This run uses the ASAP7 PDK with modified .lib files. The gates' delay, capacitance and power values were changed, so the results differ from those of the original ASAP7. The other PDK files (.lef, .gds, wire RC) are unchanged.

[src/rtl/decode_instr_queue.sv]
// decode_instr_queue
//    Circular-buffer instruction queue between fetch and decode. Holds up to
//    DEPTH entries (instruction, PC, PC+4, predicted target, BTB way, taken
//    bit) so fetch can keep running while decode stalls. A flush empties the
//    queue in one cycle.
//
// Ports
//    i_clk, i_arst            clock (rising edge), async reset (active low)
//    i_flush                  drop all entries; wins over push and pop
//    i_valid / o_ready        fetch-side handshake and entry payload (i_*)
//    o_valid / i_ready        decode-side handshake and head payload (o_*)
//    o_count, o_empty, o_full occupancy status
module decode_instr_queue #(
   parameter int ADDR_WIDTH  = 64,
   parameter int INSTR_WIDTH = 32,
   parameter int BTB_WAY_W   = 2,
   parameter int DEPTH       = 4,
   parameter int CNT_W       = $clog2(DEPTH + 1)
) (
   input  logic                   i_clk,
   input  logic                   i_arst,
   input  logic                   i_flush,
   input  logic                   i_valid,
   output logic                   o_ready,
   input  logic [INSTR_WIDTH-1:0] i_instruction,
   input  logic [ADDR_WIDTH-1:0]  i_pc,
   input  logic [ADDR_WIDTH-1:0]  i_pc_plus4,
   input  logic [ADDR_WIDTH-1:0]  i_pc_target_pred,
   input  logic [BTB_WAY_W-1:0]   i_btb_way,
   input  logic                   i_branch_pred_taken,
   output logic                   o_valid,
   input  logic                   i_ready,
   output logic [INSTR_WIDTH-1:0] o_instruction,
   output logic [ADDR_WIDTH-1:0]  o_pc,
   output logic [ADDR_WIDTH-1:0]  o_pc_plus4,
   output logic [ADDR_WIDTH-1:0]  o_pc_target_pred,
   output logic [BTB_WAY_W-1:0]   o_btb_way,
   output logic                   o_branch_pred_taken,
   output logic [CNT_W-1:0]       o_count,
   output logic                   o_empty,
   output logic                   o_full
);

   localparam int PTR_W = $clog2(DEPTH);
   localparam logic [CNT_W-1:0] FULL_CNT = CNT_W'(DEPTH);
   localparam logic [INSTR_WIDTH-1:0] NOP_INSTR = INSTR_WIDTH'(32'h0000_0013);

   logic [INSTR_WIDTH-1:0] mem_instr [DEPTH];
   logic [ADDR_WIDTH-1:0]  mem_pc    [DEPTH];
   logic [ADDR_WIDTH-1:0]  mem_pc4   [DEPTH];
   logic [ADDR_WIDTH-1:0]  mem_tgt   [DEPTH];
   logic [BTB_WAY_W-1:0]   mem_way   [DEPTH];
   logic                   mem_taken [DEPTH];

   logic [PTR_W-1:0] wr_ptr;
   logic [PTR_W-1:0] rd_ptr;
   logic [CNT_W-1:0] count;
   logic             push;
   logic             pop;

   // Full/empty come from the count so pointer equality is never ambiguous.
   assign o_full  = (count == FULL_CNT);
   assign o_empty = (count == '0);
   assign o_ready = !o_full;
   assign o_valid = !o_empty;
   assign o_count = count;

   assign push = i_valid & o_ready;
   assign pop  = o_valid & i_ready;

   always_ff @(posedge i_clk or negedge i_arst) begin
      if (!i_arst) begin
         wr_ptr <= '0;
         rd_ptr <= '0;
         count  <= '0;
         for (int i = 0; i < DEPTH; i++) begin
            mem_instr[i] <= '0;
            mem_pc[i]    <= '0;
            mem_pc4[i]   <= '0;
            mem_tgt[i]   <= '0;
            mem_way[i]   <= '0;
            mem_taken[i] <= 1'b0;
         end
      end else if (i_flush) begin
         wr_ptr <= '0;
         rd_ptr <= '0;
         count  <= '0;
      end else begin
         if (push) begin
            mem_instr[wr_ptr] <= i_instruction;
            mem_pc[wr_ptr]    <= i_pc;
            mem_pc4[wr_ptr]   <= i_pc_plus4;
            mem_tgt[wr_ptr]   <= i_pc_target_pred;
            mem_way[wr_ptr]   <= i_btb_way;
            mem_taken[wr_ptr] <= i_branch_pred_taken;
            wr_ptr            <= wr_ptr + PTR_W'(1);
         end
         if (pop) begin
            rd_ptr <= rd_ptr + PTR_W'(1);
         end
         if (push && !pop) begin
            count <= count + CNT_W'(1);
         end else if (pop && !push) begin
            count <= count - CNT_W'(1);
         end
      end
   end

   // Empty queue presents a NOP bubble so decode never sees stale data.
   always_comb begin
      o_instruction       = NOP_INSTR;
      o_pc                = '0;
      o_pc_plus4          = '0;
      o_pc_target_pred    = '0;
      o_btb_way           = '0;
      o_branch_pred_taken = 1'b0;
      if (o_valid) begin
         o_instruction       = mem_instr[rd_ptr];
         o_pc                = mem_pc[rd_ptr];
         o_pc_plus4          = mem_pc4[rd_ptr];
         o_pc_target_pred    = mem_tgt[rd_ptr];
         o_btb_way           = mem_way[rd_ptr];
         o_branch_pred_taken = mem_taken[rd_ptr];
      end
   end

endmodule

[config.mk]
export PLATFORM = asap7
export DESIGN_NAME = decode_instr_queue
export DESIGN_NICKNAME = d
export VERILOG_FILES = /design/src/rtl/decode_instr_queue.sv
export SDC_FILE = /design/constraint.sdc
export NUM_CORES = 1
export LEC_CHECK = 0
export ABC_AREA = 1
export BC_NLDM_LIB_FILES = /design/modified/asap7sc7p5t_AO_RVT_FF_nldm_211120.lib /design/modified/asap7sc7p5t_INVBUF_RVT_FF_nldm_220122.lib /design/modified/asap7sc7p5t_OA_RVT_FF_nldm_211120.lib /design/modified/asap7sc7p5t_SIMPLE_RVT_FF_nldm_211120.lib /design/modified/asap7sc7p5t_SEQ_RVT_FF_nldm_220123.lib
export BUFFER_PORTS_ARGS = -buffer_cell BUFx2_ASAP7_75t_R
export CAP_MARGIN = 0
export CORE_UTILIZATION = 40
export CORNER = BC
export DETAILED_ROUTE_END_ITERATION = 10
export GPL_TIMING_DRIVEN = 1
export PLACE_DENSITY_LB_ADDON = 0.25
export SLEW_MARGIN = 10
export SYNTH_ARGS = -nofsm -noshare
export SYNTH_HDL_FRONTEND = slang
export SYNTH_SLANG_ARGS = --single-unit
[constraint.sdc]
# times in ps, capacitances in fF
create_clock -name i_clk -period 243 [get_ports i_clk]
set_input_delay 12.15 -clock i_clk [delete_from_list [all_inputs] [get_ports i_clk]]
set_output_delay 12.15 -clock i_clk [all_outputs]
set_load 2 [all_outputs]
[asap7_excerpts/config.mk]
# Some lines of asap7/config.mk
# A value set with ?= is a default, which the design's own settings replace.
export DONT_USE_CELLS          = *x1p*_ASAP7* *xp*_ASAP7*
export DONT_USE_CELLS          += SDF* ICG*
export IO_PLACER_H             ?= M4
export IO_PLACER_V             ?= M5
export MIN_ROUTING_LAYER       ?= M2
export MIN_CLK_ROUTING_LAYER   ?= M4
export MAX_ROUTING_LAYER       ?= M7
[asap7_excerpts/tech.lef]
# Some lines of asap7/lef/asap7_tech_1x_201209.lef
LAYER M1
  TYPE ROUTING ;
  DIRECTION VERTICAL ;
  PITCH 0.036 ;
  WIDTH 0.018 ;
END M1
LAYER M2
  TYPE ROUTING ;
  DIRECTION HORIZONTAL ;
  WIDTH 0.018 ;
  PITCH 0.045 0.036 ;
END M2
LAYER M3
  TYPE ROUTING ;
  DIRECTION VERTICAL ;
  PITCH 0.036 ;
  WIDTH 0.018 ;
END M3
LAYER M4
  TYPE ROUTING ;
  DIRECTION HORIZONTAL ;
  PITCH 0.048 ;
  WIDTH 0.024 ;
END M4
LAYER M5
  TYPE ROUTING ;
  DIRECTION VERTICAL ;
  PITCH 0.048 ;
  WIDTH 0.024 ;
END M5
LAYER M6
  TYPE ROUTING ;
  DIRECTION HORIZONTAL ;
  PITCH 0.064 ;
  WIDTH 0.032 ;
END M6
LAYER M7
  TYPE ROUTING ;
  DIRECTION VERTICAL ;
  PITCH 0.064 ;
  WIDTH 0.032 ;
  TYPE ROUTING ;
  DIRECTION VERTICAL ;
END M7
# Some lines of asap7/lef/asap7sc7p5t_28_R_1x_220121a.lef
SITE asap7sc7p5t
  CLASS CORE ;
  SIZE 0.054 BY 0.270 ;
END asap7sc7p5t
[asap7_excerpts/setRC.tcl]
# Some lines of asap7/setRC.tcl
# Resistance in kohm and capacitance in fF, per um of wire. Final timing uses extracted values instead.
set_layer_rc -layer M2 -resistance 4.62311E-02 -capacitance 1.84542E-01
set_layer_rc -layer M3 -resistance 3.63251E-02 -capacitance 1.53955E-01
set_layer_rc -layer M4 -resistance 2.03083E-02 -capacitance 1.89434E-01
set_layer_rc -layer M5 -resistance 1.93005E-02 -capacitance 1.71593E-01
set_layer_rc -layer M6 -resistance 1.18619E-02 -capacitance 1.76146E-01
set_layer_rc -layer M7 -resistance 1.25311E-02 -capacitance 1.47030E-01
set_wire_rc -signal -resistance 3.23151E-02 -capacitance 1.73323E-01
set_wire_rc -clock -resistance 5.13971E-02 -capacitance 1.44549E-01
[asap7_excerpts/modified/cells.lib]
/* Modified .lib (not the original ASAP7 values) */
/* An excerpt, not the whole library; the values are the modified ones that the flow read. It holds,
   for a selection of cell families, the type with the most instances after synthesis (run 1). Some
   cells of the worst setup path after layout (run 1) are included. Delay tables are given for some
   arcs of that path, cut to the rows and columns near its slews and loads. Where several tables fit
   an arc's edges, the slowest sets its delay; tables that set no delay on this path are left out.
   The other tables are samples, cut to their first index points. Units and nominal conditions, the
   same in each file, are given once. Other cells, attributes and tables are omitted. */
/* /design/modified/asap7sc7p5t_AO_RVT_FF_nldm_211120.lib (modified) */
library (asap7sc7p5t_AO_RVT_FF_nldm_211120) {
  delay_model : table_lookup;
  capacitive_load_unit (1,ff);
  leakage_power_unit : "1pW";
  time_unit : "1ps";
  voltage_unit : "1V";
  nom_voltage : 0.77;
  lu_table_template (delay_template_7x7_x1) {
    variable_1 : input_net_transition;
    variable_2 : total_output_net_capacitance;
  }
  cell (AOI21x1_ASAP7_75t_R) {
    area : 0.11664;
    leakage_power () {
      value : 58.1707;
    }
    pin (Y) {
      direction : output;
      function : "(!A1 * !B) + (!A2 * !B)";
      timing () {
        related_pin : "B";
        timing_sense : negative_unate;
        timing_type : combinational;
        when : "(A1 * !A2)";
        cell_rise (delay_template_7x7_x1) {
          index_1 ("10, 20");
          index_2 ("0.72, 1.44");
          values ( \
            "9.8586, 11.9492", \
            "12.4743, 15.1016" \
          );
        }
      }
    }
    pin (A1) {
      direction : input;
      capacitance : 1.02903;
    }
    pin (A2) {
      direction : input;
      capacitance : 0.904509;
    }
    pin (B) {
      direction : input;
      capacitance : 1.03054;
    }
  }
}
/* /design/modified/asap7sc7p5t_INVBUF_RVT_FF_nldm_220122.lib (modified) */
library (asap7sc7p5t_INVBUF_RVT_FF_nldm_211120) {
  lu_table_template (delay_template_7x7_x1) {
    variable_1 : input_net_transition;
    variable_2 : total_output_net_capacitance;
  }
  cell (BUFx2_ASAP7_75t_R) {
    area : 0.0729;
    leakage_power () {
      value : 35.6612;
    }
    pin (Y) {
      direction : output;
      function : "A";
    }
    pin (A) {
      direction : input;
      capacitance : 0.628976;
    }
  }
  cell (BUFx3_ASAP7_75t_R) {
    area : 0.08748;
    pin (Y) {
      direction : output;
      function : "A";
      timing () {
        related_pin : "A";
        timing_sense : positive_unate;
        timing_type : combinational;
        cell_fall (delay_template_7x7_x1) {
          index_1 ("10, 20");
          index_2 ("5.76, 11.52");
          values ( \
            "18.1104, 22.91", \
            "21.196, 26.0084" \
          );
        }
      }
    }
    pin (A) {
      direction : input;
      capacitance : 0.755929;
    }
  }
  cell (INVx1_ASAP7_75t_R) {
    area : 0.04374;
    leakage_power () {
      value : 13.6988;
    }
    pin (Y) {
      direction : output;
      function : "!A";
      timing () {
        related_pin : "A";
        timing_sense : negative_unate;
        timing_type : combinational;
        cell_rise (delay_template_7x7_x1) {
          index_1 ("5, 10, 20");
          index_2 ("0.72, 1.44");
          values ( \
            "4.42733, 6.11076", \
            "5.68724, 7.54427", \
            "7.47025, 9.93696" \
          );
        }
      }
    }
    pin (A) {
      direction : input;
      capacitance : 0.560647;
    }
  }
}
/* /design/modified/asap7sc7p5t_OA_RVT_FF_nldm_211120.lib (modified) */
library (asap7sc7p5t_OA_RVT_FF_nldm_211120) {
  lu_table_template (delay_template_7x7_x1) {
    variable_1 : input_net_transition;
    variable_2 : total_output_net_capacitance;
  }
  power_lut_template (power_template_7x7_x1) {
    variable_1 : input_transition_time;
    variable_2 : total_output_net_capacitance;
  }
  cell (OAI21x1_ASAP7_75t_R) {
    area : 0.11664;
    leakage_power () {
      value : 73.2597;
    }
    pin (Y) {
      direction : output;
      function : "(!A1 * !A2) + (!B)";
      timing () {
        related_pin : "A1";
        timing_sense : negative_unate;
        timing_type : combinational;
        cell_fall (delay_template_7x7_x1) {
          index_1 ("5, 10, 20, 40");
          index_2 ("0.72, 1.44");
          values ( \
            "4.03208, 5.10682", \
            "4.55694, 5.74232", \
            "5.29528, 6.64241", \
            "6.27908, 7.98938" \
          );
        }
      }
      internal_power () {
        related_pin : "B";
        when : "(!A1 * A2)";
        rise_power (power_template_7x7_x1) {
          index_1 ("5, 10, 20");
          index_2 ("0.72, 1.44");
          values ( \
            "0.399015, 0.40673", \
            "0.389771, 0.394427", \
            "0.389881, 0.393415" \
          );
        }
      }
    }
    pin (A1) {
      direction : input;
      capacitance : 1.14007;
    }
    pin (A2) {
      direction : input;
      capacitance : 0.992606;
    }
    pin (B) {
      direction : input;
      capacitance : 1.26858;
    }
  }
}
/* /design/modified/asap7sc7p5t_SIMPLE_RVT_FF_nldm_211120.lib (modified) */
library (asap7sc7p5t_SIMPLE_RVT_FF_nldm_250407) {
  lu_table_template (delay_template_7x7) {
    variable_1 : input_net_transition;
    variable_2 : total_output_net_capacitance;
  }
  power_lut_template (power_template_7x7) {
    variable_1 : input_transition_time;
    variable_2 : total_output_net_capacitance;
  }
  cell (AND3x1_ASAP7_75t_R) {
    area : 0.08748;
    cell_leakage_power : 30.9515;
    leakage_power () {
      value : 30.9515;
    }
    pin (Y) {
      direction : output;
      function : "(A * B * C)";
      timing () {
        related_pin : "A";
        timing_sense : positive_unate;
        timing_type : combinational;
        cell_rise (delay_template_7x7) {
          index_1 ("5, 10, 20");
          index_2 ("0.72, 1.44");
          values ( \
            "11.5448, 13.4211", \
            "12.4651, 14.331", \
            "14.2896, 16.1652" \
          );
        }
      }
    }
    pin (A) {
      direction : input;
      capacitance : 0.601056;
    }
    pin (B) {
      direction : input;
      capacitance : 0.563451;
    }
    pin (C) {
      direction : input;
      capacitance : 0.593784;
    }
  }
  cell (NAND2x1_ASAP7_75t_R) {
    area : 0.08748;
    cell_leakage_power : 54.7671;
    leakage_power () {
      value : 54.7671;
    }
    pin (Y) {
      direction : output;
      function : "(!A) + (!B)";
      timing () {
        related_pin : "A";
        timing_sense : negative_unate;
        timing_type : combinational;
        cell_rise (delay_template_7x7) {
          index_1 ("5, 10, 20");
          index_2 ("0.72, 1.44, 2.88");
          values ( \
            "6.35905, 8.0009, 11.1924", \
            "7.70306, 9.35472, 12.568", \
            "10.0813, 12.0465, 15.3865" \
          );
        }
      }
      internal_power () {
        related_pin : "B";
        rise_power (power_template_7x7) {
          index_1 ("5, 10, 20");
          index_2 ("0.72, 1.44, 2.88");
          values ( \
            "0.274532, 0.300152, 0.323594", \
            "0.250389, 0.272617, 0.298472", \
            "0.241854, 0.255152, 0.272991" \
          );
        }
      }
    }
    pin (A) {
      direction : input;
      capacitance : 1.02503;
    }
    pin (B) {
      direction : input;
      capacitance : 1.02652;
    }
  }
  cell (NOR2x1_ASAP7_75t_R) {
    area : 0.08748;
    cell_leakage_power : 23.3952;
    leakage_power () {
      value : 23.3952;
    }
    pin (Y) {
      direction : output;
      function : "(!A * !B)";
      timing () {
        related_pin : "A";
        timing_sense : negative_unate;
        timing_type : combinational;
        cell_rise (delay_template_7x7) {
          index_1 ("5, 10, 20");
          index_2 ("0.72, 1.44, 2.88");
          values ( \
            "5.35426, 6.84497, 9.76061", \
            "6.316, 7.85429, 10.7845", \
            "7.55503, 9.38909, 12.645" \
          );
        }
      }
    }
    pin (A) {
      direction : input;
      capacitance : 0.893341;
    }
    pin (B) {
      direction : input;
      capacitance : 0.905436;
    }
  }
  cell (OR3x1_ASAP7_75t_R) {
    area : 0.08748;
    cell_leakage_power : 34.2191;
    leakage_power () {
      value : 34.2191;
    }
    pin (Y) {
      direction : output;
      function : "(A) + (B) + (C)";
      timing () {
        related_pin : "A";
        timing_sense : positive_unate;
        timing_type : combinational;
        cell_rise (delay_template_7x7) {
          index_1 ("5, 10");
          index_2 ("0.72, 1.44");
          values ( \
            "7.68886, 9.2909", \
            "8.77199, 10.3761" \
          );
        }
      }
    }
    pin (A) {
      direction : input;
      capacitance : 0.673306;
    }
    pin (B) {
      direction : input;
      capacitance : 0.631583;
    }
    pin (C) {
      direction : input;
      capacitance : 0.665656;
    }
  }
  cell (TIEHIx1_ASAP7_75t_R) {
    area : 0.04374;
    cell_leakage_power : 0.492962;
    leakage_power () {
      value : 0.492962;
    }
    pin (H) {
      direction : output;
      function : "1";
    }
  }
}
/* /design/modified/asap7sc7p5t_SEQ_RVT_FF_nldm_220123.lib (modified) */
library (asap7sc7p5t_SEQ_RVT_FF_nldm_220123) {
  lu_table_template (delay_template_7x7) {
    variable_1 : input_net_transition;
    variable_2 : total_output_net_capacitance;
  }
  power_lut_template (passive_power_template_7x1) {
    variable_1 : input_transition_time;
  }
  cell (DFFASRHQNx1_ASAP7_75t_R) {
    area : 0.37908;
    leakage_power () {
      value : 106.776;
    }
    pin (QN) {
      direction : output;
      function : "IQN";
      timing () {
        related_pin : "CLK";
        timing_sense : non_unate;
        timing_type : rising_edge;
        cell_fall (delay_template_7x7) {
          index_1 ("5, 10, 20");
          index_2 ("1.44, 2.88, 5.76");
          values ( \
            "35.5878, 41.1458, 49.6231", \
            "36.9406, 42.4992, 50.9739", \
            "39.401, 44.9672, 53.4424" \
          );
        }
      }
    }
    pin (CLK) {
      direction : input;
      capacitance : 0.538373;
      internal_power () {
        when : "(!D * !RESETN * !SETN * !QN)";
        rise_power (passive_power_template_7x1) {
          index_1 ("5, 10");
          values ( \
            "0.304395, 0.299991" \
          );
        }
      }
    }
    pin (D) {
      direction : input;
      capacitance : 0.667069;
    }
    pin (RESETN) {
      direction : input;
      capacitance : 0.859113;
    }
    pin (SETN) {
      direction : input;
      capacitance : 1.24597;
    }
    ff (IQN,IQNN) {
      clear : "!SETN";
      clocked_on : "CLK";
      next_state : "!D";
      preset : "!RESETN";
    }
  }
}
The following results are with the modified .lib, not the original.
# After elaboration in Yosys (flattened, before gate mapping)
# Index checks and enable logic that the tools add are counted.
# Widths: inputs -> output; s select.
[word_totals]
regBits = 915
input_bits = 232
out_inout_bits = 234
wordCells = 97
[op_classes]
addsub = 4
n_lt_le_gt_ge = 3
eq_ne = 1
mux = 45
bitwise = 5
reduce_logical = 12
[op_table]
columns = ["operator", "n"]
rows = [
  ["$bwmux 256", 3],
  ["$mux 64", 10],
  ["$bmux 64 s2", 3],
  ["$bwmux 128", 1],
  ["$demux 64 s2", 1],
  ["$mux 32", 4],
  ["$bmux 32 s2", 1],
  ["$demux 32 s2", 1],
  ["$mux 2", 8],
  ["$mux 3", 3],
  ["$bwmux 8", 1],
  ["$ge 3x3->1 const B", 2],
  ["$not 2->3", 2],
  ["$add 2x1->2 const B", 2],
  ["$bmux 2 s2", 1],
  ["$bwmux 4", 1],
  ["$demux 2 s2", 1],
  ["$logic_not 1->1", 4],
  ["$mux 1", 4],
  ["$reduce_bool 2->1", 2],
  ["$add 3x1->3 const B", 1],
  ["$eq 3x3->1 const B", 1],
  ["$logic_and 1x1->1", 3],
  ["$logic_not 3->1", 1],
  ["other kinds (8)", 9],
]

# Longest topological paths before layout
# Gate-level depths: netlist (run 1).
[depth]
depth_word = 8
depth_mapped = 9
depth_no_buf = 8

# Worst setup path after synthesis (run 1)
# No wires, ideal clock.
[synth_timing]
path_type = "register to register"
start = "register count[0], in the netlist o_count[0]"
end = "register mem_pc4[100] (netlist name)"
setup_ps = 13.1
t_arrival_ps = 171.9
required_ps = 229.9
slack_ps = 58.0
path_stages_with_launch = 10
path_buffers = 3
synth_period_minus_slack_ps = 185.0
path_cell_list = "DFFASRHQNx1 -> NAND2x2 -> OAI21x1 -> INVx2 -> AND3x1 -> BUFx3 -> BUFx3 -> BUFx3 -> NAND2x1 -> OAI21x1"
[synth_between]
elab_chain_len = 4
[synth_lines]
columns = ["element", "line", "text"]
rows = [
  ["start: declaration", "57", "logic [CNT_W-1:0] count;"],
  ["start signal: assignment", "102", "count <= count + CNT_W'(1);"],
  ["start signal: assignment", "104", "count <= count - CNT_W'(1);"],
  ["$eq 3x3->1", "62", "assign o_full = (count == FULL_CNT);"],
  ["$logic_not 1->1", "64", "assign o_ready = !o_full;"],
  ["$and 1x1->1", "68", "assign push = i_valid & o_ready;"],
  ["$reduce_and 2->1 (no line)", "n/a", ""],
  ["end signal: indexed assignment", "92", "mem_pc4[wr_ptr] <= i_pc_plus4;"],
  ["end: declaration", "50", "logic [ADDR_WIDTH-1:0] mem_pc4 [DEPTH];"],
]
# Every way passes these cells.
# A chain may end at the register's enable or synchronous reset.

# Worst setup path in the final report (run 1)
[layout_timing]
start = "register rd_ptr[0]"
end = "output o_pc[0]"
[layout_between]
elab_chain_len = 5
[layout_lines]
columns = ["element", "line", "text"]
rows = [
  ["start: declaration", "56", "logic [PTR_W-1:0] rd_ptr;"],
  ["start signal: assignment", "99", "rd_ptr <= rd_ptr + PTR_W'(1);"],
  ["$not 2->3 (not written as such)", "119", "o_pc = mem_pc[rd_ptr];"],
  ["$bmux 64 s2", "119", ""],
  ["$mux 64 (not written as such) (2 in series)", "119", ""],
  ["$mux 64", "117", "if (o_valid) begin"],
  ["end: declaration", "34", "output logic [ADDR_WIDTH-1:0] o_pc,"],
]
# Every way passes these cells. The select of a mux whose other input is x is not followed.

# Use of the excerpt's cells after synthesis (run 1)
[synth_cell_usage]
columns = ["cell_type", "n", "total_area_um2"]
rows = [
  ["NAND2x1", 917, 80.219],
  ["OAI21x1", 916, 106.842],
  ["DFFASRHQNx1", 915, 346.858],
  ["AOI21x1", 452, 52.721],
  ["INVx1", 242, 10.585],
  ["BUFx2", 234, 17.059],
  ["BUFx3", 125, 10.935],
  ["NOR2x1", 18, 1.575],
  ["AND3x1", 4, 0.350],
  ["OR3x1", 3, 0.262],
  ["TIEHIx1", 1, 0.044],
  ["other types (9)", 705, 67.039],
  ["all cells", 4532, 694.489],
]

# Cell delays on the worst setup path of the routed design (run 1)
# Loads are pin plus wire capacitance. Wire resistance can move a delay away from a plain table lookup.
[layout_launch]
path_type = "register to output"
launch_clock_arrival_ps = 80.8
[layout_arcs]
columns = ["cell_type", "arc", "edge_in_out", "wire_delay_in_ps", "input_transition_ps", "fanout", "load_fF", "arc_delay_ps"]
rows = [
  ["DFFASRHQNx1", "CLK to QN", "rise to fall", 0.0, 14.4, 2, 1.69, 38.9],
  ["BUFx3", "A to Y", "fall to fall", 0.1, 18.2, 3, 6.20, 20.7],
  ["BUFx6f", "A to Y", "fall to fall", 0.9, 14.5, 5, 14.17, 19.6],
  ["BUFx12f", "A to Y", "fall to fall", 1.2, 17.0, 41, 31.51, 17.7],
  ["AO21x1", "A1 to Y", "fall to fall", 19.7, 63.8, 1, 1.19, 30.4],
  ["AOI21x1", "B to Y", "fall to rise", 0.1, 11.6, 1, 1.23, 11.8],
  ["OAI21x1", "A1 to Y", "rise to fall", 0.1, 19.3, 1, 0.67, 5.1],
  ["INVx1", "A to Y", "fall to rise", 0.1, 11.3, 1, 1.20, 7.1],
  ["BUFx2", "A to Y", "rise to rise", 0.2, 9.0, 1, 2.33, 15.3],
]
[layout_path_end]
t_arrival_ps = 270.2
required_ps = 230.9
slack_ps = -39.4

The following results are with the modified .lib, not the original.
==> metrics.md, run 1 <==
| Metric | Value |
|---|---|
| Num rows | 154 |
| CP delay by family, top | buffers and inverters |
| Iteration-0 DRC Markers | 1076 |
| Synthesized area | 694 sq um |
| CP peak stage delay | 39 ps |
| Maximum clock frequency | 3540 MHz |
| DRT Wirelength | 18400 microns |
| Sw Pwr | 8.49 mW |
| Power, Total | 22.4 mW |
| Cell Pwr Density | 24400 nW/um^2 |
| Pleak | 280 nW |
| Critical Path Source Type | flip-flop |
| Status | complete, but fails checks |
| Skew final | 8.00 ps |
| DRC viols | 0 |
| Yosys reg bits | 915 |
| Distinct cells, synth | 20 |
| Clock share of power | 17.8% |
| Nets | 7611 |
| Post-DP HPWL | 11400 microns |
| Worst min-delay path class | in2async |
| Setup Viol. Count Final | 371 |
| Htree depth | 2 |
| Vias in the first global route | 49097 |
| Final worst setup slack | -39.4 ps |
| Final GP Congestion | 0.552 |
| CP Cell Sequence | BUFx3 -> BUFx6f -> BUFx12f -> AO21x1 -> AOI21x1 -> OAI21x1 -> INVx1 -> BUFx2 |
| Die area | 1910 sq um |
| Via Count | 55355 |
| Failing checks | negative hold slack, negative setup slack |
| Yosys warns | 1 |
| Hold_ws | -0.241 ps |
| Worst slack, placed | 13.4 ps |
| Post-DP Area | 775 sq um |
| I/O pin cnt | 466 |
| Cells after synthesis | 4532 |
| Gr usage total | 11.2% |
| Critical R2R Launch | o_count[1] |
| Core Region | 1730 sq um |
| Clock Tree Buf Depth | 3 |
| Chip width | 43.7 microns |
| Routed WL per cell | 2.36 microns |
| Critical Path Fanout Max | 41 |
| Critical-path top delay cell | DFFASRHQNx1 |
| Highest Signal Layer | M5 |
| Die Span Y | 43.7 microns |
| First-pass GRT wire length | 27700 microns |
| Max_cap viols | 0 |
| Clock transition at path regs | 17 ps |
| Final period utilization | 116% |
| Antenna diodes | 0 |
| Via/cell ratio | 7.10 |
| Final non-filler cell total | 7800 |
| Placed cell count | 6142 |
| Crit Path Category | reg2out |
| GRT Residual Overflow | 0 |
| Final Hold Viols | 1 |
| Wl on M2 | 6740 microns |
| Worst skew pair latency | 81 ps |
| DRT Pass-1 Iters | 5 |
| Max VDD drop | 8.78 mV |
| Initial Utilization | 40.1% |
| Combinational power share | 38.1% |
| Share of layout cells above drive strength 1 | 35.2% |
| RSZ-0062 raised after global routing | true |
| Share of the synthesized area in the top cell type | 49.9% |
| Min Tclk post-route | 282 ps |
| Worst EP required | 231 ps |
| Internal | 13.9 mW |
| Clk root buf | BUFx8 |
| CTS tree | built |
| Largest net degree at the start of global routing | 97 |
| Syn Area/Cell | 0.153 sq um |
| Total CTS buffers | 48 |
| Switching Share | 37.9% |
| Worst Tran Pin Value | 274 ps |
| Final ANT Viol Nets | 0 |
| Largest cells by area after synthesis | DFFASRHQNx1 (50%), OAI21x1 (15%), NAND2x1 (12%), AOI21x1 (7.6%), AO21x1 (5.7%) |
| Clk sinks | 915 |
| Area grow syn2layout | 32.5% |
| Routed wl M3 | 9210 microns |
| Sequential area share after synthesis | 49.9% |
| Fin area | 920 sq um |
| Worst Path Arrival | 270 ps |
| Rel. slew slack | 14.4% |
| Fraction of power consumed by sequential logic | 44.1% |
| M4 WL post-DR | 2020 microns |
| Crit path launch | rd_ptr[0] |
| PortBufs | 465 |
| Setup crit end kind | output pin |
| Post-synth top area cell | DFFASRHQNx1 |
| Max-slew violation count | 0 |
| Critical path buffers and inverters | 5 |
## routing by layer
layer | up-vias | GRT usage, %
M3 | 3447 | 22.9
M6 | 0 | 0
M1 | 19844 | -
M2 | 31678 | 27.9
M4 | 386 | 2.20
M7 | - | 0
M5 | 0 | 1.81
## final timing paths
check | end | slack [ps] | cells past startpoint
max in group asynchronous | mem_pc4[67] | 82 | 5
setup reg to reg | mem_pc4[82] | -36 | 11
setup / recovery | o_pc[0] | -39 | 8
hold / removal | mem_tgt[54] | -0.2 | 4
min in group i_clk | mem_tgt[54] | 5 | 8
hold reg to reg | mem_pc4[104] | 30 | 1
## tightest hold or removal path, cell delays in order
cell and delay, ps:
BUFx2 10, BUFx2 12, BUFx8 17, BUFx6f 30
## cell type report
cell class              instances  area [sq um]
inverters                     245          11.5
flip-flops and latches        915           347
repair buffers               2257           187
repair inverters                1        0.0875
clock inverters                36          3.21
well taps                     386          11.3
clock buffers                  49          15.0
fillers                      8581           811
multi-input cells            2996           306
tie cells                     915          40.0
## layout by cell type, fill, tap and decap left out, types with 2 or more instances in the layout
cell          Yosys  final
BUFx2           234   1933
NAND2x1         917    917
OAI21x1         916    916
DFFASRHQNx1     915    915
TIEHIx1           1    915
AO21x1          452    452
AOI21x1         452    452
OA21x2          227    227
INVx1           242    212
BUFx3           125    141
BUFx6f            9    106
BUFx16f           0     49
INVx2             3     43
BUFx12f           7     39
NOR2x1           18     17
BUFx4f            0     14
INVx3             0     10
BUFx10            0     10
INVx4             0      9
BUFx8             0      7
BUFx24            0      4
NOR2x2            2      3
OR3x1             3      3
AND3x1            4      3
NOR3x1            3      3
BUFx4             0      3
INVx8             0      2
CKINVDCx6p67      0      2
INVx5             0      2
## registers in the layout, indices dropped and copies added, names as in the netlist, 3 cells and up
| signal | cells |
|---|---|
| mem_tgt | 256 |
| mem_instr | 128 |
| mem_taken | 4 |
| mem_way | 8 |
| mem_pc | 256 |
| mem_pc4 | 256 |
| o_count | 3 |
## cell usage after synthesis
master,number
NAND2x1,917
OAI21x1,916
DFFASRHQNx1,915
AO21x1,452
AOI21x1,452
INVx1,242
BUFx2,234
OA21x2,227
BUFx3,125
NOR2x1,18
BUFx6f,9
BUFx12f,7
AND3x1,4
INVx2,3
NOR3x1,3
OR3x1,3
NOR2x2,2
AND2x2,1
NAND2x2,1
TIEHIx1,1
## power by group through the flow
stage	combinational [mW]	clock [mW]	sequential [mW]
floorplan	5.34	0	9.78
global placement	7.19	0	9.98
detailed placement	7.25	0	10.0
CTS	8.27	4.04	9.88
global route	8.97	4.20	10.0
finish	8.54	4.00	9.89
## cell families (layout without fill, tap and decap cells)
family,Yosys count,after routing,share of synthesized area [%]
AO/OA/AOI/OAI,2047,2047,32.0
AND/OR/NAND/NOR,949,949,12.0
flip-flops,915,915,49.9
buffers and inverters,620,2588,6.03
other,1,915,0.00630
## repair_timing
action,CTS,global route
cloned,18,8
setup buffers,25,4
setup endpoints to repair,228,410
endpoints found under the hold margin,1633,608
gates resized for setup,209,73
pin swaps,90,38
hold buffers,1256,263
## per-stage QoR
step | TNS [ps] | util, % | hold WS [ps]
2_1_floorplan | 0 | - | -2.73
3_3_place_gp | 0 | 44.7 | 30.1
5_1_grt | -13940 | 53.2 | -0.320
4_1_cts | -10670 | 51.9 | -63.9
3_5_place_dp | 0 | 44.7 | 30.0
6_report | -8690 | 53.2 | -0.241
Power figures use the tool's default switching activity.
==> run 2, diff against run 1 <==
Settings changed: ABC_AREA 1 to not set.
The following results are with the modified .lib, not the original.
==> metrics.md, run 2 <==
| Metric | Value |
|---|---|
| Fraction of power consumed by sequential logic | 40.9% |
| Post-DP HPWL | 12300 microns |
| DRC viols | 0 |
| DRT Wirelength | 22600 microns |
| Nets | 8549 |
| Critical Path Fanout Max | 39 |
| Most common cell in the synthesized netlist | DFFASRHQNx1 |
| Max-slew violation count | 0 |
| Combinational power share | 38.4% |
| Crit path depth | 8 |
| Top Registers | mem_pc4: 256 flops, mem_pc: 256 flops, mem_tgt: 256 flops |
| Die area | 1950 sq um |
| Routed WL per cell | 2.58 microns |
| Switching Share | 33.6% |
| Num rows | 155 |
| Clock transition at path regs | 16 ps |
| PortBufs | 465 |
| CP delay by family, top | buffers and inverters |
| DRT Pass-1 Iters | 4 |
| Antenna diodes | 0 |
| Failing checks | negative setup slack |
| Largest family of logic cells by synthesized area | compound AO/OA/AOI/OAI gates |
| Syn Area/Cell | 0.134 sq um |
| Placed cell count | 6796 |
| Critical R2R Launch | o_count[1] |
| R2R depth | 7 |
| Yosys reg bits | 915 |
| Largest net degree at the start of global routing | 78 |
| Final non-filler cell total | 8740 |
| I/O pin cnt | 466 |
| Via Count | 64578 |
| Gr usage total | 12.6% |
| Most common cell after layout, fill and taps aside | BUFx2 |
| XOR/XNOR Fraction of Synth Area | 0.0905% |
| Min Tclk post-route | 282 ps |
| Cells after synthesis | 5299 |
| Worst skew pair latency | 84 ps |
| Max_cap viols | 0 |
| Status | complete, but fails checks |
| Critical-path top delay cell | DFFASRHQNx1 |
| Area grow syn2layout | 37.9% |
| Sequential area share after synthesis | 48.9% |
| Chip width | 44.1 microns |
| Final Hold Viols | 0 |
| Fin area | 978 sq um |
| Crit Path Category | reg2out |
| Clk sinks | 915 |
| Share of the synthesized area in the top cell type | 48.9% |
| Post-synth top area cell | DFFASRHQNx1 |
| Vias in the first global route | 54720 |
| Worst Path Arrival | 270 ps |
| Initial Utilization | 40.3% |
| Rel. slew slack | 35.3% |
| Area share of fa/ha/maj cells after synthesis | 0% |
| Setup TNS | -7558 ps |
| RSZ-0062 raised after global routing | true |
| Share of layout cells above drive strength 1 | 47.1% |
| Largest cells by area after synthesis | DFFASRHQNx1 (49%), OA21x2 (9.8%), OA211x2 (7.5%), AND3x1 (5.7%), OR3x1 (5.7%) |
| Maximum clock frequency | 3550 MHz |
| Clk root buf | BUFx8 |
| Crit path to | o_pc[51] |
| Worst Tran Pin Value | 207 ps |
| Clock Tree Buf Depth | 3 |
| Post-DP Area | 782 sq um |
| Htree depth | 2 |
| Total CTS buffers | 49 |
| Final GP Congestion | 0.564 |
| Die Span Y | 44.1 microns |
| Worst min-delay path class | in2reg |
| Crit path launch | rd_ptr[0] |
| Compound-cell area share of the yosys netlist | 23.0% |
| Commonest cells post-synth | DFFASRHQNx1 (915), INVx1 (914), OA21x2 (678), AND3x1 (461), OR3x1 (461) |
| Ys async rst share | 100% |
| Hold_ws | 4.94 ps |
| Cell Pwr Density | 20200 nW/um^2 |
| Sw Pwr | 6.62 mW |
| CP Cell Sequence | BUFx10 -> BUFx6f -> BUFx12f -> BUFx12f -> NAND2x1 -> OA211x2 -> OA21x2 -> BUFx2 |
| Critical path buffers and inverters | 5 |
| R2R Path End | mem_tgt[109] |
| Max VDD drop | 8.23 mV |
| Final worst setup slack | -39.0 ps |
| Final ANT Viol Nets | 0 |
| Yosys warns | 1 |
| Clock share of power | 20.7% |
| Distinct cells, synth | 28 |
| Pleak | 306 nW |
| Ys flop type | DFFASRHQNx1 |
| CTS tree | built |
| Internal | 13.1 mW |
| Simple-gate share of the synthesized area | 17.1% |
| First-pass GRT wire length | 31500 microns |
| Skew final | 11.0 ps |
| R2R Setup Slk | -29 ps |
| Final period utilization | 116% |
| Synthesized area | 709 sq um |
| GRT Residual Overflow | 0 |
| Iteration-0 DRC Markers | 1526 |
| Worst EP required | 231 ps |
| Setup Viol. Count Final | 347 |
| Core Region | 1760 sq um |
| Setup crit end kind | output pin |
| Most used cell, CP | BUFx12f |
| Most frequent cells in the layout | BUFx2 (2024), INVx1 (918), DFFASRHQNx1 (915), TIEHIx1 (915), OA21x2 (678) |
| Critical Path Source Type | flip-flop |
| CP peak stage delay | 44 ps |
| Via/cell ratio | 7.39 |
[run 2: timing repair]
| item | in CTS | in global routing |
|---|---|---|
| setup buffers | 20 | 44 |
| hold endpoints to repair | 1338 | 231 |
| gates cloned | 20 | 75 |
| resized for setup | 196 | 571 |
| pin swaps | 20 | 194 |
| setup endpoints to repair | 229 | 323 |
| hold buffers | 1385 | 318 |
[run 2: worst min-delay path by stage]
stage / startpoint / endpoint / slack, ps / depth (start not counted)
6_report: i_pc[58] / mem_pc[250] / 5 / 7
5_1_grt: i_pc[10] / mem_pc[202] / -0.2 / 7
4_1_cts: i_pc[4] / mem_pc[4] / -58 / 3
3_5_place_dp: i_arst / mem_pc4[49] / 23 / 1
3_3_place_gp: i_arst / mem_pc4[49] / 23 / 1
2_1_floorplan: i_arst / mem_instr[0] / -3 / 0
[run 2: final cells by class]
cell class / instances / area (sq um)
clock inverter: 37 / 3.47
sequential: 915 / 347
fill: 8717 / 783
inverter: 918 / 40.3
tie: 915 / 40.0
clock buffer: 49 / 15.0
tap: 388 / 11.3
multi-input combinational: 2987 / 295
timing repair buffer: 2531 / 226
[run 2: logic make-up after synthesis]
logic type,Yosys count
other cells,1
flops,915
simple gates,1388
compound gates,1595
buf+inv,1396
xor+xnor,4
[run 2: per-layer routing]
metal / track usage, % / routed length (microns) / up-vias
M2: 30.6 / 7620 / 35821
M7: 0 / 0 / -
M1: - / - / 22631
M6: 0 / 0 / 0
M4: 2.70 / 3090 / 495
M5: 2.01 / 492 / 0
M3: 26.3 / 11400 / 5631
[run 2: through the flow]
stage               worst slack (ps)  utilization (%)  total power [mW]
detailed placement              29.6             44.4              13.7
floorplan                       74.1                -              12.6
global route                   -53.6             55.5              20.3
global placement                31.8             44.4              13.7
finish                         -39.0             55.5              19.7
CTS                            -36.7             51.9              18.7
[run 2: power groups by stage]
stage	clock, mW	combinational [mW]	sequential, mW
2_1_floorplan	0	4.70	7.94
5_1_grt	4.24	7.89	8.14
3_3_place_gp	0	5.66	8.03
4_1_cts	4.09	6.68	7.94
6_report	4.08	7.57	8.05
3_5_place_dp	0	5.69	8.04
[run 2: worst reg2reg max path, stage delays in order, from the launching register on]
cell         delay [ps]
DFFASRHQNx1          46
BUFx3                24
AO31x2               34
BUFx6f               28
OR3x1                99
BUFx2                14
OA21x2                8
BUFx2                13
